--- src/rtl/video_pkg.sv ---
// Shared video timing descriptors, standard modes and the pixel-repetition encoding.
package video_pkg;

  typedef struct packed {
    int unsigned active;
    int unsigned front;
    int unsigned sync;
    int unsigned back;
    logic        pol;
  } video_timing_t;

  typedef struct packed {
    video_timing_t h;
    video_timing_t v;
  } video_mode_t;

  localparam video_mode_t SVGA_800x600_60 = '{
    h: '{active: 800, front: 40, sync: 128, back: 88, pol: 1'b1},
    v: '{active: 600, front: 1,  sync: 4,   back: 23, pol: 1'b1}
  };

  localparam video_mode_t VGA_640x480_60 = '{
    h: '{active: 640, front: 16, sync: 96, back: 48, pol: 1'b0},
    v: '{active: 480, front: 10, sync: 2,  back: 33, pol: 1'b0}
  };

  typedef enum logic [1:0] {
    SCALE_1X,
    SCALE_2X,
    SCALE_4X,
    SCALE_8X
  } scale_e;

endpackage

--- src/rtl/wrap_counter.sv ---
// Modulo-MAX up-counter; wrap flags the increment that returns the count to zero.
module wrap_counter #(
  parameter int unsigned MAX = 16,
  parameter int unsigned W   = $clog2(MAX)
) (
  input  logic         clk,
  input  logic         reset_n,
  input  logic         inc,
  output logic [W-1:0] count,
  output logic         wrap
);

  localparam logic [W-1:0] LAST = W'(MAX - 1);

  logic [W-1:0] count_q, count_d;

  assign wrap  = inc && (count_q == LAST);
  assign count = count_q;

  always_comb begin
    count_d = count_q;
    if (inc) begin
      count_d = wrap ? '0 : count_q + W'(1);
    end
  end

  always_ff @(posedge clk or negedge reset_n) begin
    if (!reset_n) begin
      count_q <= '0;
    end else begin
      count_q <= count_d;
    end
  end

endmodule

--- src/rtl/video_timing_gen.sv ---
// Parametrised raster timing generator: sync, blanking, data enable, line/frame pulses and
// pixel coordinates scaled by a repetition factor that only changes between frames.
module video_timing_gen
  import video_pkg::*;
#(
  parameter int unsigned H_ACTIVE  = SVGA_800x600_60.h.active,
  parameter int unsigned H_FRONT   = SVGA_800x600_60.h.front,
  parameter int unsigned H_SYNC    = SVGA_800x600_60.h.sync,
  parameter int unsigned H_BACK    = SVGA_800x600_60.h.back,
  parameter int unsigned V_ACTIVE  = SVGA_800x600_60.v.active,
  parameter int unsigned V_FRONT   = SVGA_800x600_60.v.front,
  parameter int unsigned V_SYNC    = SVGA_800x600_60.v.sync,
  parameter int unsigned V_BACK    = SVGA_800x600_60.v.back,
  parameter bit          HSYNC_POL = SVGA_800x600_60.h.pol,
  parameter bit          VSYNC_POL = SVGA_800x600_60.v.pol,
  localparam int unsigned H_TOTAL  = H_ACTIVE + H_FRONT + H_SYNC + H_BACK,
  localparam int unsigned V_TOTAL  = V_ACTIVE + V_FRONT + V_SYNC + V_BACK,
  localparam int unsigned HW       = $clog2(H_TOTAL),
  localparam int unsigned VW       = $clog2(V_TOTAL)
) (
  input  logic          clk,
  input  logic          reset_n,
  input  logic          enable,
  input  logic [1:0]    scale_sel,
  output logic          hsync,
  output logic          vsync,
  output logic          hblank,
  output logic          vblank,
  output logic          de,
  output logic          next_vertical,
  output logic          next_frame,
  output logic [HW-1:0] x,
  output logic [VW-1:0] y
);

  if (H_ACTIVE < 1 || H_FRONT < 1 || H_SYNC < 1 || H_BACK < 1 ||
      V_ACTIVE < 1 || V_FRONT < 1 || V_SYNC < 1 || V_BACK < 1) begin : g_bad_timing
    $error("video_timing_gen: every active/porch/sync parameter must be >= 1");
  end

  if ((H_ACTIVE >> 3) < 1 || (V_ACTIVE >> 3) < 1) begin : g_bad_active
    $error("video_timing_gen: active region must hold at least one 8x-scaled pixel");
  end

  // Region boundaries; all fit the counter width because each back porch is >= 1.
  localparam logic [HW-1:0] H_ACTIVE_END = HW'(H_ACTIVE);
  localparam logic [HW-1:0] H_SYNC_START = HW'(H_ACTIVE + H_FRONT);
  localparam logic [HW-1:0] H_SYNC_END   = HW'(H_ACTIVE + H_FRONT + H_SYNC);
  localparam logic [VW-1:0] V_ACTIVE_END = VW'(V_ACTIVE);
  localparam logic [VW-1:0] V_SYNC_START = VW'(V_ACTIVE + V_FRONT);
  localparam logic [VW-1:0] V_SYNC_END   = VW'(V_ACTIVE + V_FRONT + V_SYNC);

  logic [HW-1:0] hcnt;
  logic [VW-1:0] vcnt;
  logic          h_wrap, v_wrap, v_inc;

  assign v_inc = enable && h_wrap;

  wrap_counter #(
    .MAX(H_TOTAL),
    .W  (HW)
  ) u_hcnt (
    .clk    (clk),
    .reset_n(reset_n),
    .inc    (enable),
    .count  (hcnt),
    .wrap   (h_wrap)
  );

  wrap_counter #(
    .MAX(V_TOTAL),
    .W  (VW)
  ) u_vcnt (
    .clk    (clk),
    .reset_n(reset_n),
    .inc    (v_inc),
    .count  (vcnt),
    .wrap   (v_wrap)
  );

  // v_wrap fires only on the last pixel of the frame, so the scale never changes mid-frame.
  scale_e scale_q;

  always_ff @(posedge clk or negedge reset_n) begin
    if (!reset_n) begin
      scale_q <= SCALE_1X;
    end else if (v_wrap) begin
      scale_q <= scale_e'(scale_sel);
    end
  end

  logic          h_active, v_active, h_sync_on, v_sync_on;
  logic          hsync_d, vsync_d, de_d, line_start, frame_start;
  logic [HW-1:0] x_d;
  logic [VW-1:0] y_d;

  always_comb begin
    h_active    = hcnt < H_ACTIVE_END;
    v_active    = vcnt < V_ACTIVE_END;
    h_sync_on   = (hcnt >= H_SYNC_START) && (hcnt < H_SYNC_END);
    v_sync_on   = (vcnt >= V_SYNC_START) && (vcnt < V_SYNC_END);
    hsync_d     = HSYNC_POL ? h_sync_on : !h_sync_on;
    vsync_d     = VSYNC_POL ? v_sync_on : !v_sync_on;
    de_d        = h_active && v_active;
    line_start  = hcnt == '0;
    frame_start = line_start && (vcnt == '0);
    x_d         = de_d ? (hcnt >> scale_q) : '0;
    y_d         = de_d ? (vcnt >> scale_q) : '0;
  end

  logic          hsync_q, vsync_q, hblank_q, vblank_q, de_q, nv_q, nf_q;
  logic [HW-1:0] x_q;
  logic [VW-1:0] y_q;

  // While paused, sync/blank keep their last level; enable-qualified outputs drop to 0.
  always_ff @(posedge clk or negedge reset_n) begin
    if (!reset_n) begin
      hsync_q  <= ~HSYNC_POL;
      vsync_q  <= ~VSYNC_POL;
      hblank_q <= 1'b1;
      vblank_q <= 1'b1;
      de_q     <= 1'b0;
      nv_q     <= 1'b0;
      nf_q     <= 1'b0;
      x_q      <= '0;
      y_q      <= '0;
    end else if (enable) begin
      hsync_q  <= hsync_d;
      vsync_q  <= vsync_d;
      hblank_q <= !h_active;
      vblank_q <= !v_active;
      de_q     <= de_d;
      nv_q     <= line_start;
      nf_q     <= frame_start;
      x_q      <= x_d;
      y_q      <= y_d;
    end else begin
      de_q     <= 1'b0;
      nv_q     <= 1'b0;
      nf_q     <= 1'b0;
      x_q      <= '0;
      y_q      <= '0;
    end
  end

  assign hsync         = hsync_q;
  assign vsync         = vsync_q;
  assign hblank        = hblank_q;
  assign vblank        = vblank_q;
  assign de            = de_q;
  assign next_vertical = nv_q;
  assign next_frame    = nf_q;
  assign x             = x_q;
  assign y             = y_q;

endmodule
--- config.mk ---
export PLATFORM = asap7
export DESIGN_NAME = video_timing_gen
export DESIGN_NICKNAME = d
export VERILOG_FILES = /design/src/rtl/video_pkg.sv /design/src/rtl/wrap_counter.sv /design/src/rtl/video_timing_gen.sv
export SDC_FILE = /design/constraint.sdc
export NUM_CORES = 1
export LEC_CHECK = 0
export BUFFER_PORTS_ARGS = -buffer_cell BUFx4_ASAP7_75t_R
export CAP_MARGIN = 0
export CORE_ASPECT_RATIO = 0.9
export CORE_MARGIN = 1
export CORE_UTILIZATION = 59
export CORNER = WC
export DETAILED_ROUTE_END_ITERATION = 8
export GPL_TIMING_DRIVEN = 0
export PLACE_DENSITY_LB_ADDON = 0.2
export SYNTH_ARGS = -nofsm -noshare
export SYNTH_HDL_FRONTEND = slang
export SYNTH_SLANG_ARGS = --single-unit
--- constraint.sdc ---
# times in ps, capacitances in fF
create_clock -name clk -period 570 [get_ports clk]
set_clock_uncertainty 5 [all_clocks]
set_input_delay 171 -clock clk [delete_from_list [all_inputs] [get_ports clk]]
set_output_delay 171 -clock clk [all_outputs]
set_load 5 [all_outputs]
==> results of run 1 <==
stage by stage:
step	std cells	util, %	cell area, sq um	setup WS, ps	total power [uW]
finish	459	72.5	50.9	82.7	241
global route	459	72.5	50.9	71.6	249
CTS	459	72.5	50.9	86.3	241
floorplan	363	-	45.5	48.2	188
global placement	451	71.6	50.3	18.8	206
detailed placement	451	71.6	50.3	18.1	207
how the worst max path moves through the flow:
stage	start	to	slack [ps]	depth (start not counted)
after global routing	u_hcnt.count[8]$_DFFE_PN0P_	u_vcnt.count[9]$_DFFE_PN0P_	72	6
after floorplan	enable	u_vcnt.count[2]$_DFFE_PN0P_	48	7
after detailed placement	enable	u_vcnt.count[2]$_DFFE_PN0P_	18	7
final	u_hcnt.count[1]$_DFFE_PN0P_	u_vcnt.count[6]$_DFFE_PN0P_	83	7
after global placement	enable	u_vcnt.count[2]$_DFFE_PN0P_	19	7
after CTS	u_hcnt.count[8]$_DFFE_PN0P_	u_vcnt.count[9]$_DFFE_PN0P_	86	6
sequential cells by signal (all words and copies together) (netlist names):
register	count
u_hcnt.count	11
u_vcnt.count	10
x	10
y	10
scale_q	2
de	1
hblank	1
hsync	1
next_frame	1
next_vertical	1
vblank	1
vsync	1
power by group through the flow:
stage	Sequential (uW)	Clock (uW)	Combinational, uW
floorplan	92.7	0	94.8
global placement	94.1	0	112
detailed placement	94.6	0	113
CTS	92.4	35.2	113
global route	93.4	37.3	118
finish	92.5	34.9	114
layout make-up:
| class | count | area share [%] |
|---|---|---|
| clock inverter | 1 | 0.143 |
| tap | 58 | 3.33 |
| sequential | 50 | 37.3 |
| clock buffer | 7 | 1.00 |
| buffer | 35 | 6.36 |
| multi-input combinational | 175 | 36.9 |
| tie | 51 | 4.39 |
| timing repair buffer | 30 | 6.02 |
| inverter | 52 | 4.56 |
cell usage after synthesis, drive strengths merged:
library cell	number	area, sq um
AND2	13	1.14
AND3	11	0.962
AND4	9	0.919
AND5	5	0.583
AO21	6	0.525
AO32	2	0.233
AOI21	6	0.700
BUF	35	3.24
DFFASRHQN	50	19.0
INV	52	2.32
NAND2	21	1.84
NAND3	1	0.160
NOR2	7	0.612
NOR3	3	0.481
OA21	20	2.04
OA211	34	3.97
OAI21	3	0.350
OR2	7	0.700
OR3	3	0.262
OR4	7	0.802
OR5	6	0.744
TIEHI	1	0.0437
TIELO	1	0.0437
XNOR2	11	1.76
worst register-to-register path, delay by kind of cell (launching register included):
family	cells	stage delay, ps
simple gates	3	193
buf+inv	3	102
flops	1	107
compound gates	1	81
cells by family (layout without fill, tap and decap cells):
group	Yosys count	after routing	share of synthesized area, %
buffers and inverters	87	125	12.8
AOI/OAI and AO/OA	71	71	18.0
and+or+nand+nor	93	93	21.2
xor gates and xnor gates	11	11	4.07
other	2	51	0.202
DFF	50	50	43.7
layer usage:
layer,GRT usage (%),vias up
M1,-,1165
M2,19.7,1724
M3,18.0,215
M4,2.27,22
M5,2.03,0
M6,0,0
M7,0,-
==> results.cfg, run 1 <==
[clock_tree]
cts_tree = built
clock_path_buffers = 2
cts_buffers = 5
clock_latency_ps = 86
postCtsSetupBuffers = 0
root_buffer = BUFx2
clk_pin_slew_ps = 67
cts_num_sinks = 50
htreeDepth = 2
cts-resized-gates = 0
hold_buffers = 0

[yosys]
synth_warnings = 1
synth_cells = 314
ys_ff_latch = 50
syn_avg_cell_area_sq_um = 0.138
synth.distinct_cells = 31
syn_area_sq_um = 43.4
ys_seq_area_share_pct = 43.7

[floorplanning]
die_x_microns = 11.0
io_pins = 33
coreArea_sq_um = 70.2
start_util_pct = 61.8
core.rowCount = 29
die_h_microns = 10.1
dieArea_sq_um = 112

[cells_and_area]
final_cell_mix = INVx1 (51), DFFASRHQNx1 (50), TIEHIx1 (50), OA211x2 (34), BUFx4 (30)
diodes = 0
fill_cells = 368
area_delta_synth_final_pct = 17.2
final_common_cell = INVx1
drive_gt1_share_pct = 41.9
register_area_sq_um = 19.0
num-nets-final = 405
multi_input_area_sq_um = 18.8

[global_route]
grt_overflow_total = 0
grt_max_degree = 51
grt_pass1_wl_microns = 1240
first_global_vias = 2662
grt.total_usage_pct = 8.64

[timing]
finalSetupViolations = 0
finalHoldViolCount = 0
hold_slack_ps = 82.0
final_max_slew_viol_count = 0
period_needed_ps = 487
max_freq_mhz = 2050
tightest_slew_ps = 175
fin_tns_setup_ps = 0
rsz0062_at_grt = false
fin_crit_sh_pct = 85.5
slew_headroom_pct = 45.4

[setup_path]
worst-path-max-fanout = 10
ff2ff_path_depth = 7
worstReg2RegStart = u_hcnt.count[1]$_DFFE_PN0P_
reg2reg_slack_ps = 83
slowest_stage = DFFASRHQNx1
worstSetupPathType = flip-flop to flip-flop
crit_top_cell = BUFx6f
critPathArrivalTime_ps = 568
cp-end-kind = flip-flop
crit_family = simple AND/OR/NAND/NOR gates
required_ps = 651
max_stage_delay_ps = 107
r2r_end = u_vcnt.count[6]$_DFFE_PN0P_
crit_buf_inv = 3
cp_cell_sequence = BUFx6f > OR2x6 > OR3x1 > BUFx6f > OR5x1 > OA211x2 > BUFx6f
start_kind = flip-flop

[power_and_ir_drop]
p_leak_uw = 0.614
seqPwrFrac_pct = 38.4
switching_share_pct = 38.7
internal_power_uw = 147
clkPwrFrac_pct = 14.5
switchingPower_uw = 93.3
powerDensity_mw_per_mm2 = 4740
ir_drop_v = 0.00165
p_comb_share_pct = 47.2

[min_path]
holdCritPathClass = flip-flop to flip-flop
hold_path.startpoint = vblank$_DFFE_PN1P_
min_to = vblank$_DFFE_PN1P_
hold_depth = 1

[outcome]
status = completed

[route]
routed-wl-m4_microns = 71
via_per_inst = 6.81
routedLengthm2_microns = 288
drc = 0
routed_wl_microns = 766
drt_iter0_markers = 59
m3_length_microns = 389
first_pass_iters = 4
dr_total_vias = 3126
ant_nets = 0
highest_layer = M5
wl_per_cell_microns = 1.67

[place]
gp_congestion = 0.577
io_buffers = 30
dp_hpwl_microns = 577

[job]
max_cap_violations = 0
No activity file was read; power rests on OpenSTA's default activity.
==> inputs of run 2 (changes only) <==
--- a/config.mk
+++ b/config.mk
@@ -5,7 +5,7 @@
 export SDC_FILE = /design/constraint.sdc
 export NUM_CORES = 1
 export LEC_CHECK = 0
-export BUFFER_PORTS_ARGS = -buffer_cell BUFx4_ASAP7_75t_R
+export BUFFER_PORTS_ARGS = -buffer_cell BUFx2_ASAP7_75t_R
 export CAP_MARGIN = 0
 export CORE_ASPECT_RATIO = 0.9
 export CORE_MARGIN = 1
@@ -13,7 +13,7 @@
 export CORNER = WC
 export DETAILED_ROUTE_END_ITERATION = 8
 export GPL_TIMING_DRIVEN = 0
-export PLACE_DENSITY_LB_ADDON = 0.2
+export PLACE_DENSITY = 0.79
 export SYNTH_ARGS = -nofsm -noshare
 export SYNTH_HDL_FRONTEND = slang
 export SYNTH_SLANG_ARGS = --single-unit
==> results.cfg, run 2 (synthesis gave the netlist of run 1 again) <==
[route]
drc = 0
ant_nets = 0
dr_total_vias = 3070
routed-wl-m4_microns = 84
via_per_inst = 6.66
routedLengthm2_microns = 283
drt_iter0_markers = 99
wl_per_cell_microns = 1.66
routed_wl_microns = 767
first_pass_iters = 4
m3_length_microns = 383

[floorplanning]
die_x_microns = 11.0
start_util_pct = 61.8
core.rowCount = 29
die_h_microns = 10.1
dieArea_sq_um = 112
coreArea_sq_um = 70.2
io_pins = 33

[global_route]
grt_max_degree = 23
first_global_vias = 2738
grt.total_usage_pct = 8.71
grt_pass1_wl_microns = 1260
grt_overflow_total = 0

[cells_and_area]
drive_gt1_share_pct = 42.2
final_common_cell = BUFx2
diodes = 0
area_delta_synth_final_pct = 17.0
final_cell_mix = BUFx2 (57), INVx1 (51), DFFASRHQNx1 (50), TIEHIx1 (50), OA211x2 (34)
largest_reg_flops = 11
fill_cells = 384
num-nets-final = 407
fin_util_pct = 72.3
register_area_sq_um = 19.0
multi_input_area_sq_um = 18.8
final_cells = 461

[power_and_ir_drop]
ir_drop_v = 0.00184
powerDensity_mw_per_mm2 = 4880
p_leak_uw = 0.583

[place]
io_buffers = 30
dp_cells = 453
dp_hpwl_microns = 596
gp_congestion = 0.583

[clock_tree]
postCtsSetupBuffers = 0
clock_path_buffers = 2
hold_buffers = 0
cts_tree = built
clock_latency_ps = 88
cts_num_sinks = 50
clk_pin_slew_ps = 70
root_buffer = BUFx2
cts_buffers = 5
cts-resized-gates = 0
htreeDepth = 2

[timing]
finalSetupViolations = 0
slew_headroom_pct = 69.2
tightest_slew_ps = 98.7
max_freq_mhz = 2050
fin_tns_setup_ps = 0
rsz0062_at_grt = false
finalHoldViolCount = 0
final_max_slew_viol_count = 0
period_needed_ps = 488
fin_crit_sh_pct = 85.7

[setup_path]
worst-path-max-fanout = 10
worstReg2RegStart = u_hcnt.count[8]$_DFFE_PN0P_
worstSetupPathType = flip-flop to flip-flop
start_kind = flip-flop
ff2ff_path_depth = 6
cp-end-kind = flip-flop
reg2reg_slack_ps = 82
required_ps = 627
critPathArrivalTime_ps = 545
r2r_end = u_vcnt.count[9]$_DFFE_PN0P_

[min_path]
holdCritPathClass = input pin to async pin

[job]
max_cap_violations = 0

[outcome]
status = completed
-- run 2: cell count changes in the layout (fill, tap and decap cells not counted), sizes merged --
cell,delta
BUF,+2
-- run 2: layout make-up --
cell class              count  area share [%]
well taps                  58            3.33
flip-flops and latches     50            37.3
plain buffers              35            6.38
multi-input cells         175            37.0
repair buffers             32            5.34
clock inverters             1           0.172
inverters                  52            4.57
tie cells                  51            4.40
clock buffers               7            1.47
-- run 2: per-layer routing --
layer / up-vias / part of all wire [%] / track usage, %
M7: - / 0 / 0
M6: 0 / 0 / 0
M5: 0 / 2.1 / 2.23
M4: 20 / 11 / 2.41
M3: 219 / 50 / 18.1
M2: 1662 / 37 / 19.6
M1: 1169 / - / -
-- run 2: critical path: stages, from the launching register on --
cell	delay [ps]
DFFASRHQNx1	136
AND4x1	82
AND4x1	63
BUFx3	46
AND5x1	62
OA211x2	42
BUFx6f	24
-- run 2: through the flow --
| stage | total power, uW | setup slack [ps] | hold slack [ps] | cell area [sq um] |
|---|---|---|---|---|
| detailed placement | 205 | 20.9 | 80.5 | 49.9 |
| global placement | 203 | 17.9 | 79.7 | 49.4 |
| floorplan | 188 | 48.2 | 75.8 | 45.5 |
| CTS | 248 | 86.0 | 66.4 | 50.8 |
| finish | 248 | 81.7 | 67.5 | 50.8 |
| global route | 256 | 73.8 | 61.5 | 50.8 |
-- run 2: worst max-delay path by stage --
stage | start | end | cells past startpoint
final | u_hcnt.count[8]$_DFFE_PN0P_ | u_vcnt.count[9]$_DFFE_PN0P_ | 6
after global routing | u_hcnt.count[7]$_DFFE_PN0P_ | u_vcnt.count[9]$_DFFE_PN0P_ | 7
after CTS | u_hcnt.count[8]$_DFFE_PN0P_ | u_vcnt.count[9]$_DFFE_PN0P_ | 6
after detailed placement | enable | u_vcnt.count[2]$_DFFE_PN0P_ | 7
after global placement | enable | u_vcnt.count[9]$_DFFE_PN0P_ | 7
after floorplan | enable | u_vcnt.count[2]$_DFFE_PN0P_ | 7
-- run 2: report_power, final --
part | internal [uW] | total [uW] | switching (uW)
clock network | 18.3 | 43.9 | 25.6
registers | 81.3 | 92.1 | 10.7
logic | 53.2 | 112 | 58.2
total | 153 | 248 | 94.5
==> inputs of run 3 (changes only) <==
==> constraint.sdc (replaced) <==
# times in ps, capacitances in fF
create_clock -name clk -period 570 [get_ports clk]
set_clock_uncertainty 5 [all_clocks]
set_input_delay 0 -clock clk [delete_from_list [all_inputs] [get_ports clk]]
set_output_delay 0 -clock clk [all_outputs]
set_load 5 [all_outputs]
==> results.cfg, run 3 (synthesis gave the netlist of run 1 again) <==
[outcome]
status = completed

[clock_tree]
clk_pin_slew_ps = 69
cts_buffers = 5
cts_tree = built
htreeDepth = 2
cts_num_sinks = 50
root_buffer = BUFx2
clock_path_buffers = 2
clock_latency_ps = 87
cts-resized-gates = 0

[floorplanning]
io_pins = 33
coreArea_sq_um = 70.2
start_util_pct = 61.8
dieArea_sq_um = 112
die_h_microns = 10.1
die_x_microns = 11.0
core.rowCount = 29

[place]
io_buffers = 30
placed_area_sq_um = 49.9
gp_congestion = 0.583
dp_hpwl_microns = 596
dpl_worst_slack_ps = 100

[cells_and_area]
drive_gt1_share_pct = 44.0
final_common_cell = BUFx2
diodes = 0
largest_reg_flops = 11
fill_cells = 378
final_cell_area_sq_um = 51.7
final_cell_mix = BUFx2 (70), INVx1 (51), DFFASRHQNx1 (50), TIEHIx1 (50), OA211x2 (34)
num-nets-final = 420
fin_util_pct = 73.7
area_delta_synth_final_pct = 19.2

[setup_path]
crit_top_cell = AND4x1
required_ps = 628
critPathArrivalTime_ps = 546
start_kind = flip-flop
cp_cell_sequence = AND4x1 > AND4x1 > BUFx3 > AND5x1 > OA211x2 > BUFx6f
ff2ff_path_depth = 6
reg2reg_slack_ps = 82
worstSetupPathType = flip-flop to flip-flop
worstReg2RegStart = u_hcnt.count[8]$_DFFE_PN0P_
cp-end-kind = flip-flop
r2r_end = u_vcnt.count[9]$_DFFE_PN0P_
slowest_stage = DFFASRHQNx1
max_stage_delay_ps = 136
worst-path-max-fanout = 10

[global_route]
first_global_vias = 2790
grt_pass1_wl_microns = 1290
grt_overflow_total = 0
grt.total_usage_pct = 8.85
grt_max_degree = 23

[power_and_ir_drop]
ir_drop_v = 0.00186
p_leak_uw = 0.595
powerDensity_mw_per_mm2 = 4830

[route]
ant_nets = 0
via_per_inst = 6.59
wl_per_cell_microns = 1.64
routed_wl_microns = 779
drt_iter0_markers = 102
dr_total_vias = 3123
drc = 0
first_pass_iters = 3

[timing]
fin_tns_setup_ps = 0
finalHoldViolCount = 0
tightest_slew_ps = 98.4
hold_slack_ps = 10.3
finalSetupViolations = 0
max_freq_mhz = 2050
fin_ws_ps = 82.5
period_needed_ps = 488
rsz0062_at_grt = false
fin_crit_sh_pct = 85.5
final_max_slew_viol_count = 0
slew_headroom_pct = 69.3

[min_path]
holdCritPathClass = input pin to async pin

[job]
max_cap_violations = 0
[run 3: cell count changes in the layout (fill, tap and decap cells not counted), sizes merged]
cell,previous run,this run
BUF,74,87
[run 3: critical path: cells and delay by family, from the launching register on]
kind                   cells  cell delay, ps
and+or+nand+nor            3             207
buffers and inverters      2              71
DFF                        1             136
AOI/OAI and AO/OA          1              43
[run 3: area by class of cell]
class	instances	area [sq um]	share of cell area, %
clock inverter	1	0.0875	0.169
timing repair buffer	45	3.66	7.08
tap	58	1.69	3.27
inverter	52	2.32	4.48
buffer	35	3.24	6.26
clock buffer	7	0.744	1.44
multi-input combinational	175	18.8	36.3
tie	51	2.23	4.31
sequential	50	19.0	36.7
[run 3: worst max path at each step]
stage	start	to	slack, ps	cells after the start
finish	u_hcnt.count[8]$_DFFE_PN0P_	u_vcnt.count[9]$_DFFE_PN0P_	82	6
global route	u_hcnt.count[7]$_DFFE_PN0P_	u_vcnt.count[9]$_DFFE_PN0P_	73	7
CTS	u_hcnt.count[8]$_DFFE_PN0P_	u_vcnt.count[9]$_DFFE_PN0P_	86	6
detailed placement	u_hcnt.count[1]$_DFFE_PN0P_	u_vcnt.count[2]$_DFFE_PN0P_	100	7
global placement	u_hcnt.count[1]$_DFFE_PN0P_	u_vcnt.count[9]$_DFFE_PN0P_	99	7
floorplan	u_hcnt.count[1]$_DFFE_PN0P_	u_vcnt.count[2]$_DFFE_PN0P_	121	7
[run 3: routing by layer]
layer	track usage [%]	wire [microns]
M4	2.41	89
M2	19.9	287
M3	18.6	389
M6	0	0
M5	2.07	12
M7	0	0
[run 3: metrics by stage]
stage | power [uW] | cells
final | 250 | 474
after floorplan | 188 | 363
after detailed placement | 205 | 453
after global placement | 203 | 451
after CTS | 249 | 474
after global routing | 258 | 474
[run 3: timing repair]
item | 4_1_cts | 5_1_grt
setup buffers | 0 | 0
hold endpoints to repair | 59 | 0
hold buffers | 13 | 0
[run 3: where the power goes]
part | internal (uW) | switching [uW]
clock | 18.3 | 25.7
sequential | 81.3 | 10.7
combinational | 54.3 | 58.6
total | 154 | 95.0
